--- config.mk ---
export PLATFORM = asap7
export DESIGN_NAME = calc_sequencer
export DESIGN_NICKNAME = d
export VERILOG_FILES = /design/src/rtl/calc_sequencer.sv
export SDC_FILE = /design/constraint.sdc
export NUM_CORES = 1
export LEC_CHECK = 0
export BUFFER_PORTS_ARGS = -buffer_cell BUFx2_ASAP7_75t_R
export CELL_PAD_IN_SITES_DETAIL_PLACEMENT = 2
export CELL_PAD_IN_SITES_GLOBAL_PLACEMENT = 2
export CORE_AREA = 1.2 1.2 14.1 14.3
export CORNER = TC
export CTS_BUF_LIST = BUFx16f_ASAP7_75t_R
export CTS_CLUSTER_DIAMETER = 50
export CTS_CLUSTER_SIZE = 12
export DETAILED_ROUTE_END_ITERATION = 6
export DIE_AREA = 0 0 15.3 15.5
export PLACE_DENSITY_LB_ADDON = 0.05
export SLEW_MARGIN = 5
export SYNTH_ARGS = -nofsm -noshare
export SYNTH_HDL_FRONTEND = slang
export SYNTH_SLANG_ARGS = --single-unit
--- constraint.sdc ---
# times in ps, capacitances in fF
create_clock -name clk -period 1060 [get_ports clk]
set_input_delay 106 -clock clk [delete_from_list [all_inputs] [get_ports clk]]
set_output_delay 106 -clock clk [all_outputs]
set_load 5 [all_outputs]
--- src/rtl/calc_sequencer.sv ---
// Two-byte-instruction accumulator sequencer: fetches opcode/operand pairs from a
// 128-entry command memory, executes ALU ops on an 8-bit accumulator, and halts on HALT or fault.
module calc_sequencer (
    input  logic       clk,
    input  logic       reset,
    input  logic       start,
    output logic [7:0] readReg,
    input  logic [7:0] readData,
    output logic [7:0] writeReg,
    output logic [7:0] writeData,
    output logic       regWrite,
    output logic [7:0] acc,
    output logic       carry,
    output logic       zero,
    output logic       busy,
    output logic       done,
    output logic       error
);

    typedef enum logic [2:0] {IDLE, FETCH_OP, FETCH_ARG, EXEC, HALTED} state_t;

    localparam logic [7:0] OP_LOAD  = 8'h01;
    localparam logic [7:0] OP_ADD   = 8'h02;
    localparam logic [7:0] OP_SUB   = 8'h03;
    localparam logic [7:0] OP_AND   = 8'h04;
    localparam logic [7:0] OP_OR    = 8'h05;
    localparam logic [7:0] OP_XOR   = 8'h06;
    localparam logic [7:0] OP_STORE = 8'h07;
    localparam logic [7:0] OP_HALT  = 8'hFF;

    state_t     state;
    logic [7:0] pc;
    logic [7:0] opcode;
    logic [7:0] operand;
    logic [8:0] alu_res;
    logic       writes_acc;

    // Bit 8 of alu_res is the new carry; ops that leave carry alone pass the old one through.
    always_comb begin
        alu_res    = {carry, acc};
        writes_acc = 1'b1;
        case (opcode)
            OP_LOAD: alu_res = {carry, operand};
            OP_ADD:  alu_res = {1'b0, acc} + {1'b0, operand};
            OP_SUB:  alu_res = {1'b0, acc} - {1'b0, operand};
            OP_AND:  alu_res = {carry, acc & operand};
            OP_OR:   alu_res = {carry, acc | operand};
            OP_XOR:  alu_res = {carry, acc ^ operand};
            default: writes_acc = 1'b0;
        endcase
    end

    always_ff @(posedge clk or posedge reset) begin
        if (reset) begin
            state     <= IDLE;
            pc        <= 8'h00;
            opcode    <= 8'h00;
            operand   <= 8'h00;
            readReg   <= 8'h00;
            writeReg  <= 8'h00;
            writeData <= 8'h00;
            regWrite  <= 1'b0;
            acc       <= 8'h00;
            carry     <= 1'b0;
            zero      <= 1'b0;
            busy      <= 1'b0;
            done      <= 1'b0;
            error     <= 1'b0;
        end else begin
            // NOTE: the write port defaults to idle every cycle, so a STORE pulse can never outlive its EXEC cycle.
            regWrite  <= 1'b0;
            writeReg  <= 8'h00;
            writeData <= 8'h00;
            case (state)
                IDLE: begin
                    if (start) begin
                        pc      <= 8'h00;
                        readReg <= 8'h00;
                        busy    <= 1'b1;
                        state   <= FETCH_OP;
                    end
                end
                FETCH_OP: begin
                    readReg <= 8'h00;
                    if (!pc[7] && readData <= OP_STORE) begin
                        opcode  <= readData;
                        pc      <= pc + 8'd1;
                        readReg <= pc + 8'd1;
                        state   <= FETCH_ARG;
                    end else begin
                        // HALT, undefined opcode, or address out of range.
                        state <= HALTED;
                        busy  <= 1'b0;
                        done  <= 1'b1;
                        error <= pc[7] || (readData != OP_HALT);
                    end
                end
                FETCH_ARG: begin
                    readReg <= 8'h00;
                    if (pc[7]) begin
                        state <= HALTED;
                        busy  <= 1'b0;
                        done  <= 1'b1;
                        error <= 1'b1;
                    end else begin
                        operand <= readData;
                        pc      <= pc + 8'd1;
                        state   <= EXEC;
                        if (opcode == OP_STORE) begin
                            regWrite  <= 1'b1;
                            writeReg  <= readData;
                            writeData <= acc;
                        end
                    end
                end
                EXEC: begin
                    if (writes_acc) begin
                        acc   <= alu_res[7:0];
                        carry <= alu_res[8];
                        zero  <= (alu_res[7:0] == 8'h00);
                    end
                    readReg <= pc;
                    state   <= FETCH_OP;
                end
                HALTED: begin
                    if (start) begin
                        acc     <= 8'h00;
                        carry   <= 1'b0;
                        zero    <= 1'b0;
                        error   <= 1'b0;
                        done    <= 1'b0;
                        pc      <= 8'h00;
                        readReg <= 8'h00;
                        busy    <= 1'b1;
                        state   <= FETCH_OP;
                    end
                end
                default: state <= IDLE;
            endcase
        end
    end

endmodule

==> results of run 1 <==
## how the worst max path moves through the flow
stage / from / to / slack [ps] / depth (start not counted)
6_report: opcode[0] / zero / 497 / 12
5_1_grt: opcode[0] / zero / 477 / 12
4_1_cts: opcode[0] / zero / 497 / 12
3_5_place_dp: opcode[0] / zero / 503 / 12
3_3_place_gp: opcode[0] / zero / 511 / 12
2_1_floorplan: opcode[2] / zero / 594 / 13
## placed cells by master (no fill, tap or decap), drive strengths merged, types with 13 or more instances in the layout
master / instances
OR3: 30
DFFASRHQN: 65
NAND2: 23
OA21: 24
AND3: 19
INV: 73
NOR2: 25
AO21: 36
AOI21: 13
TIEHI: 65
BUF: 58
XOR2: 14
AND2: 28
## logic make-up (layout without fill, tap and decap cells)
kind of cell	Yosys count	after routing	synth area share, %
xor gates and xnor gates	24	24	5.897
and+or+nand+nor	172	172	24.63
adders and majority gates	2	2	0.5118
buffers and inverters	96	131	7.922
AOI/OAI and AO/OA	130	130	23.36
DFF	65	65	37.61
other	1	65	0.06676
## registers in the layout, summed over array words and instances (netlist names)
name and cells:
regWrite 1, carry 1, zero 1, writeData 8
pc 8, acc 8, readReg 8, operand 8
opcode 8, state 3, writeReg 8, busy 1
done 1, error 1
## power by group through the flow
stage / Clock, W / Sequential, W / Combinational, W
after floorplan: 0 / 0.000102 / 0.000244
after global placement: 0 / 0.000131 / 0.000243
after detailed placement: 0 / 0.000131 / 0.000246
after CTS: 0.0000934 / 0.000131 / 0.000247
after global routing: 0.0000961 / 0.000134 / 0.000258
final: 0.0000925 / 0.000131 / 0.000246
## per-stage QoR
stage,setup WS (ps),instances,power (W)
final,496.9,683,0.0004694
after global routing,477.4,683,0.0004878
after CTS,496.7,683,0.0004713
after detailed placement,502.6,669,0.0003775
after global placement,511.5,669,0.0003737
after floorplan,594.1,554,0.0003466
## critical path, cell delays in order, from the launching register on
cell         delay (ps)
DFFASRHQNx1         115
NOR2x2               57
NAND3x1              42
AND2x2               29
XNOR2x2              37
FAx1                 35
XOR2x2               36
XNOR2x2              28
OR2x2                18
AND4x1               35
AND5x1               42
AND5x1               43
AO31x2               22
## routing by layer
layer / vias to the layer above / part of all wire [%] / GRT usage (%)
M7: - / 0 / 0
M6: 0 / 0 / 0
M5: 0 / 1.9 / 1.926
M4: 35 / 7.1 / 1.901
M3: 230 / 49 / 17.12
M2: 2851 / 42 / 21.09
M1: 1815 / - / -
## cell type report
cell class / count / area, µm²
inverters: 68 / 2.989
multi-input cells: 328 / 35.65
well taps: 94 / 2.741
repair buffers: 49 / 3.587
tie cells: 65 / 2.843
clock buffers: 9 / 2.887
clock inverters: 5 / 0.3208
flip-flops and latches: 65 / 24.64
fillers: 1091 / 87.44
## Yosys cell counts (all sizes together)
cell type / instances
MAJ: 1
OR3: 30
AO31: 4
NAND3: 6
OAI21: 10
AOI22: 1
NOR2: 25
OA31: 2
AOI221: 3
AND4: 9
XNOR2: 10
AO21: 36
AO32: 9
NAND2: 23
INV: 68
AOI211: 1
BUF: 28
TIEHI: 1
OR2: 12
OA33: 1
AOI21: 13
FA: 1
OR4: 12
OA21: 24
DFFASRHQN: 65
OR5: 2
XOR2: 14
AND5: 5
AO221: 7
OA22: 2
AND3: 19
OA211: 12
AND2: 28
AO211: 1
NOR3: 1
OAI22: 4
==> run_results.csv, run 1 <==
group,metric,value,unit
timing,fin_setup_tns,0,ps
routing,vias,4931,
pwr,pwr-share-clk,19.7,%
yosys,synth_top_area_cell,"DFFASRHQNx1",
place,portBuffers,48,
routing,drcViolationCount,0,
yosys,ys_seq_elements,65,
yosys,synthesis.instances,490,
place,hpwl,1273,µm
clock_network,cts.sinks,65,
timing,max_freq,1.776,GHz
clock_network,cts_tree,"done",
timing,tightest_slew,205.2,ps
setup_path,timing.rr.end,"zero",
timing,setup_viol,0,
yosys,syn_avg_cell_area,0.1337,µm²
timing,slew_headroom,35.86,%
min_path,holdCritPathClass,"reg -> reg",
yosys,ys_warn_count,1,
clock_network,hold_buffers,0,
global_route,grt-ovfl-total,0,
clock_network,clockBufferDepth,2,
outcome,status,"finished, final reports clean",
die,fp-row-count,47,
clock_network,path_clk_slew,10,ps
min_path,holdPathStages,1,
pwr,p_seq_share,27.9,%
setup_path,reg2reg_depth,12,
place,routabilityCongestion,0.5562,
yosys,synth_top_area_share,37.61,%
clock_network,postCtsSetupBuffers,0,
clock_network,clk_latency,48,ps
setup_path,critPathLaunchType,"flop",
die,die-area,237.2,µm²
final_layout,drive_gt1_share,29.71,%
global_route,grt_pass1_vias,4714,
timing,skew,3.945,ps
yosys,ys_seq_area_share,37.61,%
die,die_h,15.50,µm
setup_path,path_max_fanout,16,
yosys,synth_cell_types,41,
setup_path,arrival,591,ps
clock_network,ctsHtreeMaxLevel,3,
setup_path,worstReg2RegStart,"opcode[0]",
die,initial_utilization,40.18,%
pwr,powerDensity,6204,mW/mm²
global_route,grt_max_degree,66,
routing,wl_m2,690,µm
clock_network,cts-root-buf,"BUFx16f",
clock_network,cts_resized,0,
min_path,min-delay-start,"done",
die,pin_count,49,
timing,hold_viol,0,
timing,holdWs,57.57,ps
pwr,leakagePower,54.65,nW
pwr,p_comb_share,52.4,%
yosys,netlist_area,65.52,µm²
clock_network,cts_made_buffers,9,
yosys,netlist_top_cells_area,"DFFASRHQNx1, AO21x1, INVx1, OR3x1, AND2x2",
pwr,vdd_drop_max,1.253,mV
final_layout,antenna_cells,0,
routing,routedWlPerCell,2.422,µm
setup_path,crit_type,"reg -> reg",
pwr,switching_share,43.58,%
die,core_area,163.1,µm²
timing,rsz0062_at_grt,"no",
final_layout,nNetsFinal,598,
routing,wl_m4,117,µm
routing,wl_m3,813,µm
pwr,p_int,0.0002647,W
setup_path,critPathRequiredTime,1088,ps
min_path,hold_end,"done",
setup_path,r2r_slack,497,ps
global_route,grt.total_usage,8.639,%
final_layout,design_area,75.66,µm²
global_route,grt_pass1_wl,2598,µm
timing,maxSlewViolCount,0,
flow_run,drv_cap,0,
final_layout,utilization,46.39,%
routing,drt_wl_total,1654,µm
setup_path,endpoint_kind,"flop",
routing,via_per_inst,7.220,
routing,firstDrtPassIters,4,
timing,min_period,563.1,ps
die,die_x,15.30,µm
final_layout,syn2layout_area_growth,15.46,%
routing,drtIter0Drc,109,
pwr,switching_power,0.0002046,W
place,dpl_cell_area,72.45,µm²
routing,ant_nets,0,
timing,post-route-period-util,53.12,%
Note: power is estimated with default switching activity, not from simulation.
==> run 2, diff against run 1 <==
--- a/config.mk
+++ b/config.mk
@@ -8,13 +8,13 @@
 export BUFFER_PORTS_ARGS = -buffer_cell BUFx2_ASAP7_75t_R
 export CELL_PAD_IN_SITES_DETAIL_PLACEMENT = 2
 export CELL_PAD_IN_SITES_GLOBAL_PLACEMENT = 2
-export CORE_AREA = 1.2 1.2 14.1 14.3
+export CORE_AREA = 1.2 1.2 14.8 15
 export CORNER = TC
 export CTS_BUF_LIST = BUFx16f_ASAP7_75t_R
 export CTS_CLUSTER_DIAMETER = 50
 export CTS_CLUSTER_SIZE = 12
 export DETAILED_ROUTE_END_ITERATION = 6
-export DIE_AREA = 0 0 15.3 15.5
+export DIE_AREA = 0 0 16 16.2
 export PLACE_DENSITY_LB_ADDON = 0.05
 export SLEW_MARGIN = 5
 export SYNTH_ARGS = -nofsm -noshare
==> constraint.sdc (replaced) <==
# times in ps, capacitances in fF
create_clock -name clk -period 510 [get_ports clk]
set_input_delay 51 -clock clk [delete_from_list [all_inputs] [get_ports clk]]
set_output_delay 51 -clock clk [all_outputs]
set_load 5 [all_outputs]
==> run 2 against run 1 <==
Against the previous run: clock skew decreased by 0.25 ps; die area increased by 9.3%; clock-buffer cell count unchanged; final cell count increased by 3.1%; maximum frequency increased by 17%; largest power group unchanged; highest routed layer unchanged.
==> run_results.csv, run 2 (synthesis gave the netlist of run 1 again) <==
group,metric,value,unit
outcome,status,"finished, final reports clean",
setup_path,path_max_fanout,5,
place,hpwl,1284,µm
global_route,grt_pass1_wl,2616,µm
final_layout,drive_gt1_share,31.62,%
routing,drt_wl_total,1658,µm
clock_network,cts-root-buf,"BUFx16f",
setup_path,critPathRequiredTime,538,ps
routing,drcViolationCount,0,
timing,min_period,479.3,ps
routing,firstDrtPassIters,3,
die,pin_count,49,
die,die_x,16,µm
clock_network,cts_tree,"done",
place,portBuffers,48,
setup_path,endpoint_kind,"flop",
die,initial_utilization,35.81,%
timing,maxSlewViolCount,0,
min_path,holdCritPathClass,"in -> reg",
setup_path,critPathLaunchType,"flop",
global_route,grt.total_usage,7.922,%
clock_network,clockBufferDepth,2,
clock_network,cts_made_buffers,9,
final_layout,layout.cells.most_common,"INVx1",
timing,rsz0062_at_grt,"no",
setup_path,path_delay_family,"simple AND/OR/NAND/NOR gates",
final_layout,antenna_cells,0,
pwr,p_comb_share,55.2,%
setup_path,arrival,507,ps
pwr,pwr-share-clk,20.4,%
die,die-area,259.2,µm²
timing,setup_viol,0,
pwr,p_seq_share,24.3,%
pwr,switching_power,0.0004308,W
clock_network,cts.sinks,65,
timing,post-route-period-util,93.99,%
pwr,p_int,0.0005634,W
setup_path,max_stage_delay,75,ps
global_route,grt_pass1_vias,4860,
final_layout,syn2layout_area_growth,17.85,%
routing,vias,4866,
clock_network,hold_buffers,0,
place,routabilityCongestion,0.5264,
setup_path,cp_cell_sequence,"AND2x2, NAND3x1, AND2x2, XNOR2x2, FAx1, XOR2x2, XNOR2x2, OR2x2, AND4x1, AND5x1, AND5x1, AO31x2",
timing,skew,3.693,ps
pwr,vdd_drop_max,2.430,mV
setup_path,slowest_stage,"DFFASRHQNx1",
timing,tightest_slew,195.5,ps
global_route,grt_max_degree,43,
place,place_ws,34.71,ps
setup_path,r2r_slack,31,ps
routing,via_per_inst,6.912,
clock_network,clk_latency,48,ps
timing,final.setup.worst_slack,30.66,ps
routing,ant_nets,0,
clock_network,postCtsSetupBuffers,0,
routing,drtIter0Drc,118,
clock_network,cts_resized,0,
pwr,powerDensity,12880,mW/mm²
die,fp-row-count,50,
clock_network,ctsHtreeMaxLevel,3,
clock_network,path_clk_slew,11,ps
die,core_area,183.0,µm²
final_layout,final_cell_mix,"INVx1, DFFASRHQNx1, TIEHIx1, BUFx2, AO21x1",
final_layout,fillers,1183,
place,dp.cells,688,
timing,max_freq,2.086,GHz
setup_path,worst-path-buf-inv,0,
global_route,grt-ovfl-total,0,
final_layout,nNetsFinal,611,
routing,routedWlPerCell,2.355,µm
final_layout,fin_cells,704,
pwr,leakagePower,57.03,nW
flow_run,drv_cap,0,
pwr,switching_share,43.33,%
setup_path,crit_type,"reg -> reg",
timing,slew_headroom,38.92,%
die,die_h,16.20,µm
timing,fin_setup_tns,0,ps
timing,hold_viol,0,
==> run 2: cell types whose count changed in the layout (fill, tap and decap cells not counted) <==
cell   delta
INVx1     -1
BUFx3    +13
INVx6     +1
INVx3     +1
INVx5     +1
==> run 2: area by class of cell <==
| type | instances | area [µm²] | area share (%) |
|---|---|---|---|
| multi-input combinational | 328 | 35.65 | 46.17 |
| sequential | 65 | 24.64 | 31.91 |
| timing repair buffer | 62 | 4.724 | 6.118 |
| inverter | 68 | 2.989 | 3.871 |
| tap | 100 | 2.916 | 3.776 |
| clock buffer | 9 | 2.887 | 3.739 |
| tie | 65 | 2.843 | 3.682 |
| clock inverter | 7 | 0.5686 | 0.7364 |
==> run 2: per-stage QoR <==
step | total power [W] | util (%) | hold WS [ps] | instance area, µm²
floorplan | 0.0007203 | - | 55.20 | 68.32
global placement | 0.0007888 | 40.31 | 57.95 | 73.76
detailed placement | 0.0007957 | 40.31 | 58.47 | 73.76
CTS | 0.001001 | 42.20 | 26.33 | 77.22
global route | 0.001036 | 42.20 | 27.75 | 77.22
finish | 0.0009942 | 42.20 | 28.39 | 77.22
==> run 2: power groups by stage <==
stage | sequential, W | clock [W] | combinational [W]
6_report | 0.000242 | 0.000203 | 0.000549
2_1_floorplan | 0.000213 | 0 | 0.000508
3_3_place_gp | 0.000243 | 0 | 0.000546
3_5_place_dp | 0.000244 | 0 | 0.000552
5_1_grt | 0.000247 | 0.000212 | 0.000577
4_1_cts | 0.000242 | 0.000205 | 0.000553
==> run 2: path summary, 6_finish.rpt <==
| path | from | to | cells after the start |
|---|---|---|---|
| worst max-delay path | opcode[3] | zero | 12 |
| max in group asynchronous | reset | pc[0] | 3 |
| min in group asynchronous | reset | writeReg[3] | 2 |
| worst min register to register | done | done | 1 |
| worst max register to register | opcode[3] | zero | 12 |
| worst min-delay path | start | state[2] | 3 |
==> run 2: tightest hold or removal path, stage by stage <==
cell     delay, ps
BUFx2           15
OR3x1           15
NAND2x1          8
==> run 2: metal layers <==
| layer | vias to the layer above | track usage [%] | routed length, µm |
|---|---|---|---|
| M2 | 2845 | 16.73 | 667 |
| M5 | 0 | 2.226 | 42 |
| M4 | 36 | 1.548 | 63 |
| M1 | 1843 | - | - |
| M6 | 0 | 0 | 0 |
| M3 | 142 | 17.66 | 884 |
| M7 | - | 0 | 0 |
==> run 3, diff against run 2 <==
--- a/config.mk
+++ b/config.mk
@@ -10,7 +10,6 @@
 export CELL_PAD_IN_SITES_GLOBAL_PLACEMENT = 2
 export CORE_AREA = 1.2 1.2 14.8 15
 export CORNER = TC
-export CTS_BUF_LIST = BUFx16f_ASAP7_75t_R
 export CTS_CLUSTER_DIAMETER = 50
 export CTS_CLUSTER_SIZE = 12
 export DETAILED_ROUTE_END_ITERATION = 6
==> run 3 against run 2 <==
Against the previous run: combinational power is essentially flat; cell area is 2.2% lower; hold slack worse by 19 ps; critical path type unchanged; global-route usage about the same; non-clock buffer count is the same; sequential power about the same; largest cell class unchanged; largest power group unchanged; total power fell by 9.2%; utilization is 0.93 points lower.
==> run_results.csv, run 3 (synthesis gave the netlist of run 1 again) <==
group,metric,value,unit
routing,drt_wl_total,1647,µm
min_path,min-delay-start,"readData[5]",
die,die_h,16.20,µm
setup_path,critPathRequiredTime,558,ps
routing,vias,4875,
timing,rsz0062_at_grt,"no",
min_path,holdCritPathClass,"in -> reg",
timing,maxSlewViolCount,0,
die,initial_utilization,35.81,%
clock_network,cts_tree,"done",
die,die-area,259.2,µm²
clock_network,ctsHtreeMaxLevel,3,
final_layout,antenna_cells,0,
final_layout,syn2layout_area_growth,15.24,%
clock_network,hold_buffers,0,
setup_path,crit_start,"opcode[3]",
setup_path,crit_type,"reg -> reg",
global_route,grt.total_usage,7.879,%
timing,max_freq,2.091,GHz
routing,drtIter0Drc,120,
timing,tightest_slew,196.1,ps
pwr,leakagePower,53.94,nW
final_layout,fin_cells,704,
die,fp-row-count,50,
routing,ant_nets,0,
outcome,status,"finished, final reports clean",
timing,post-route-period-util,93.76,%
routing,drcViolationCount,0,
timing,skew,4.409,ps
setup_path,r2r_slack,32,ps
setup_path,arrival,526,ps
final_layout,layout.cells.most_common,"INVx1",
routing,via_per_inst,6.925,
setup_path,endpoint_kind,"flop",
die,pin_count,49,
final_layout,final_cell_mix,"INVx1, DFFASRHQNx1, TIEHIx1, BUFx2, AO21x1",
pwr,powerDensity,11960,mW/mm²
timing,setup_viol,0,
timing,min_period,478.2,ps
place,portBuffers,48,
timing,fin_setup_tns,0,ps
clock_network,clockBufferDepth,2,
flow_run,drv_cap,0,
pwr,vdd_drop_max,2.103,mV
die,die_x,16,µm
global_route,grt_max_degree,43,
routing,routedWlPerCell,2.339,µm
clock_network,clk_latency,64,ps
final_layout,drive_gt1_share,31.62,%
place,hpwl,1284,µm
place,dpl_cell_area,73.76,µm²
place,routabilityCongestion,0.5264,
timing,hold_viol,0,
die,core_area,183.0,µm²
routing,firstDrtPassIters,3,
clock_network,postCtsSetupBuffers,0,
clock_network,cts_made_buffers,9,
global_route,grt-ovfl-total,0,
final_layout,nNetsFinal,611,
clock_network,cts_resized,0,
timing,slew_headroom,38.70,%
setup_path,critPathLaunchType,"flop",
final_layout,design_area,75.51,µm²
clock_network,cts.sinks,65,
clock_network,path_clk_slew,24,ps
place,dp.cells,688,
clock_network,cts-root-buf,"BUFx4",
global_route,grt_pass1_wl,2608,µm
setup_path,worstReg2RegStart,"opcode[3]",
global_route,grt_pass1_vias,4885,
setup_path,path_max_fanout,5,
run 3: power breakdown:
part           internal [W]  leakage (nW)  switching (W)
sequential         0.000178          10.3      0.0000622
combinational      0.000257          41.5       0.000292
clock             0.0000515          2.16      0.0000622
total              0.000486          53.9       0.000417
run 3: worst max-delay path: stages (launching register included):
cell and delay (ps):
DFFASRHQNx1 79, AND2x2 34, NAND3x1 22, AND2x2 26
XNOR2x2 38, FAx1 36, XOR2x2 37, XNOR2x2 28
OR2x2 18, AND4x1 36, AND5x1 43, AND5x1 44
AO31x2 22
run 3: worst paths after layout:
kind / cells after the start / end
max reg2reg: 12 / zero
min in group asynchronous: 2 / writeReg[3]
max in group asynchronous: 3 / pc[0]
min reg2reg: 1 / done
min: 2 / writeReg[5]
max: 12 / zero
run 3: layout make-up:
cell class                 count  area, µm²
multi-input combinational    328      35.65
fill                        1190      107.5
tie                           65      2.843
clock buffer                  11      1.298
timing repair buffer          62      4.724
sequential                    65      24.64
clock inverter                 5     0.4520
inverter                      68      2.989
tap                          100      2.916
run 3: stage by stage:
step,utilization (%),worst slack [ps],hold slack (ps),power [W]
2_1_floorplan,-,44.14,55.20,0.0007203
3_3_place_gp,40.31,42.87,57.95,0.0007888
3_5_place_dp,40.31,34.71,58.47,0.0007957
4_1_cts,41.27,30.35,6.502,0.0009093
5_1_grt,41.27,17.84,5.024,0.0009434
6_report,41.27,31.84,9.430,0.0009032
run 3: routing by layer:
metal	vias up	routed length, µm	global-route usage (%)
M1	1843	-	-
M2	2850	655	16.60
M3	146	886	17.66
M4	36	65	1.548
M5	0	39	2.132
M6	0	0	0
M7	-	0	0
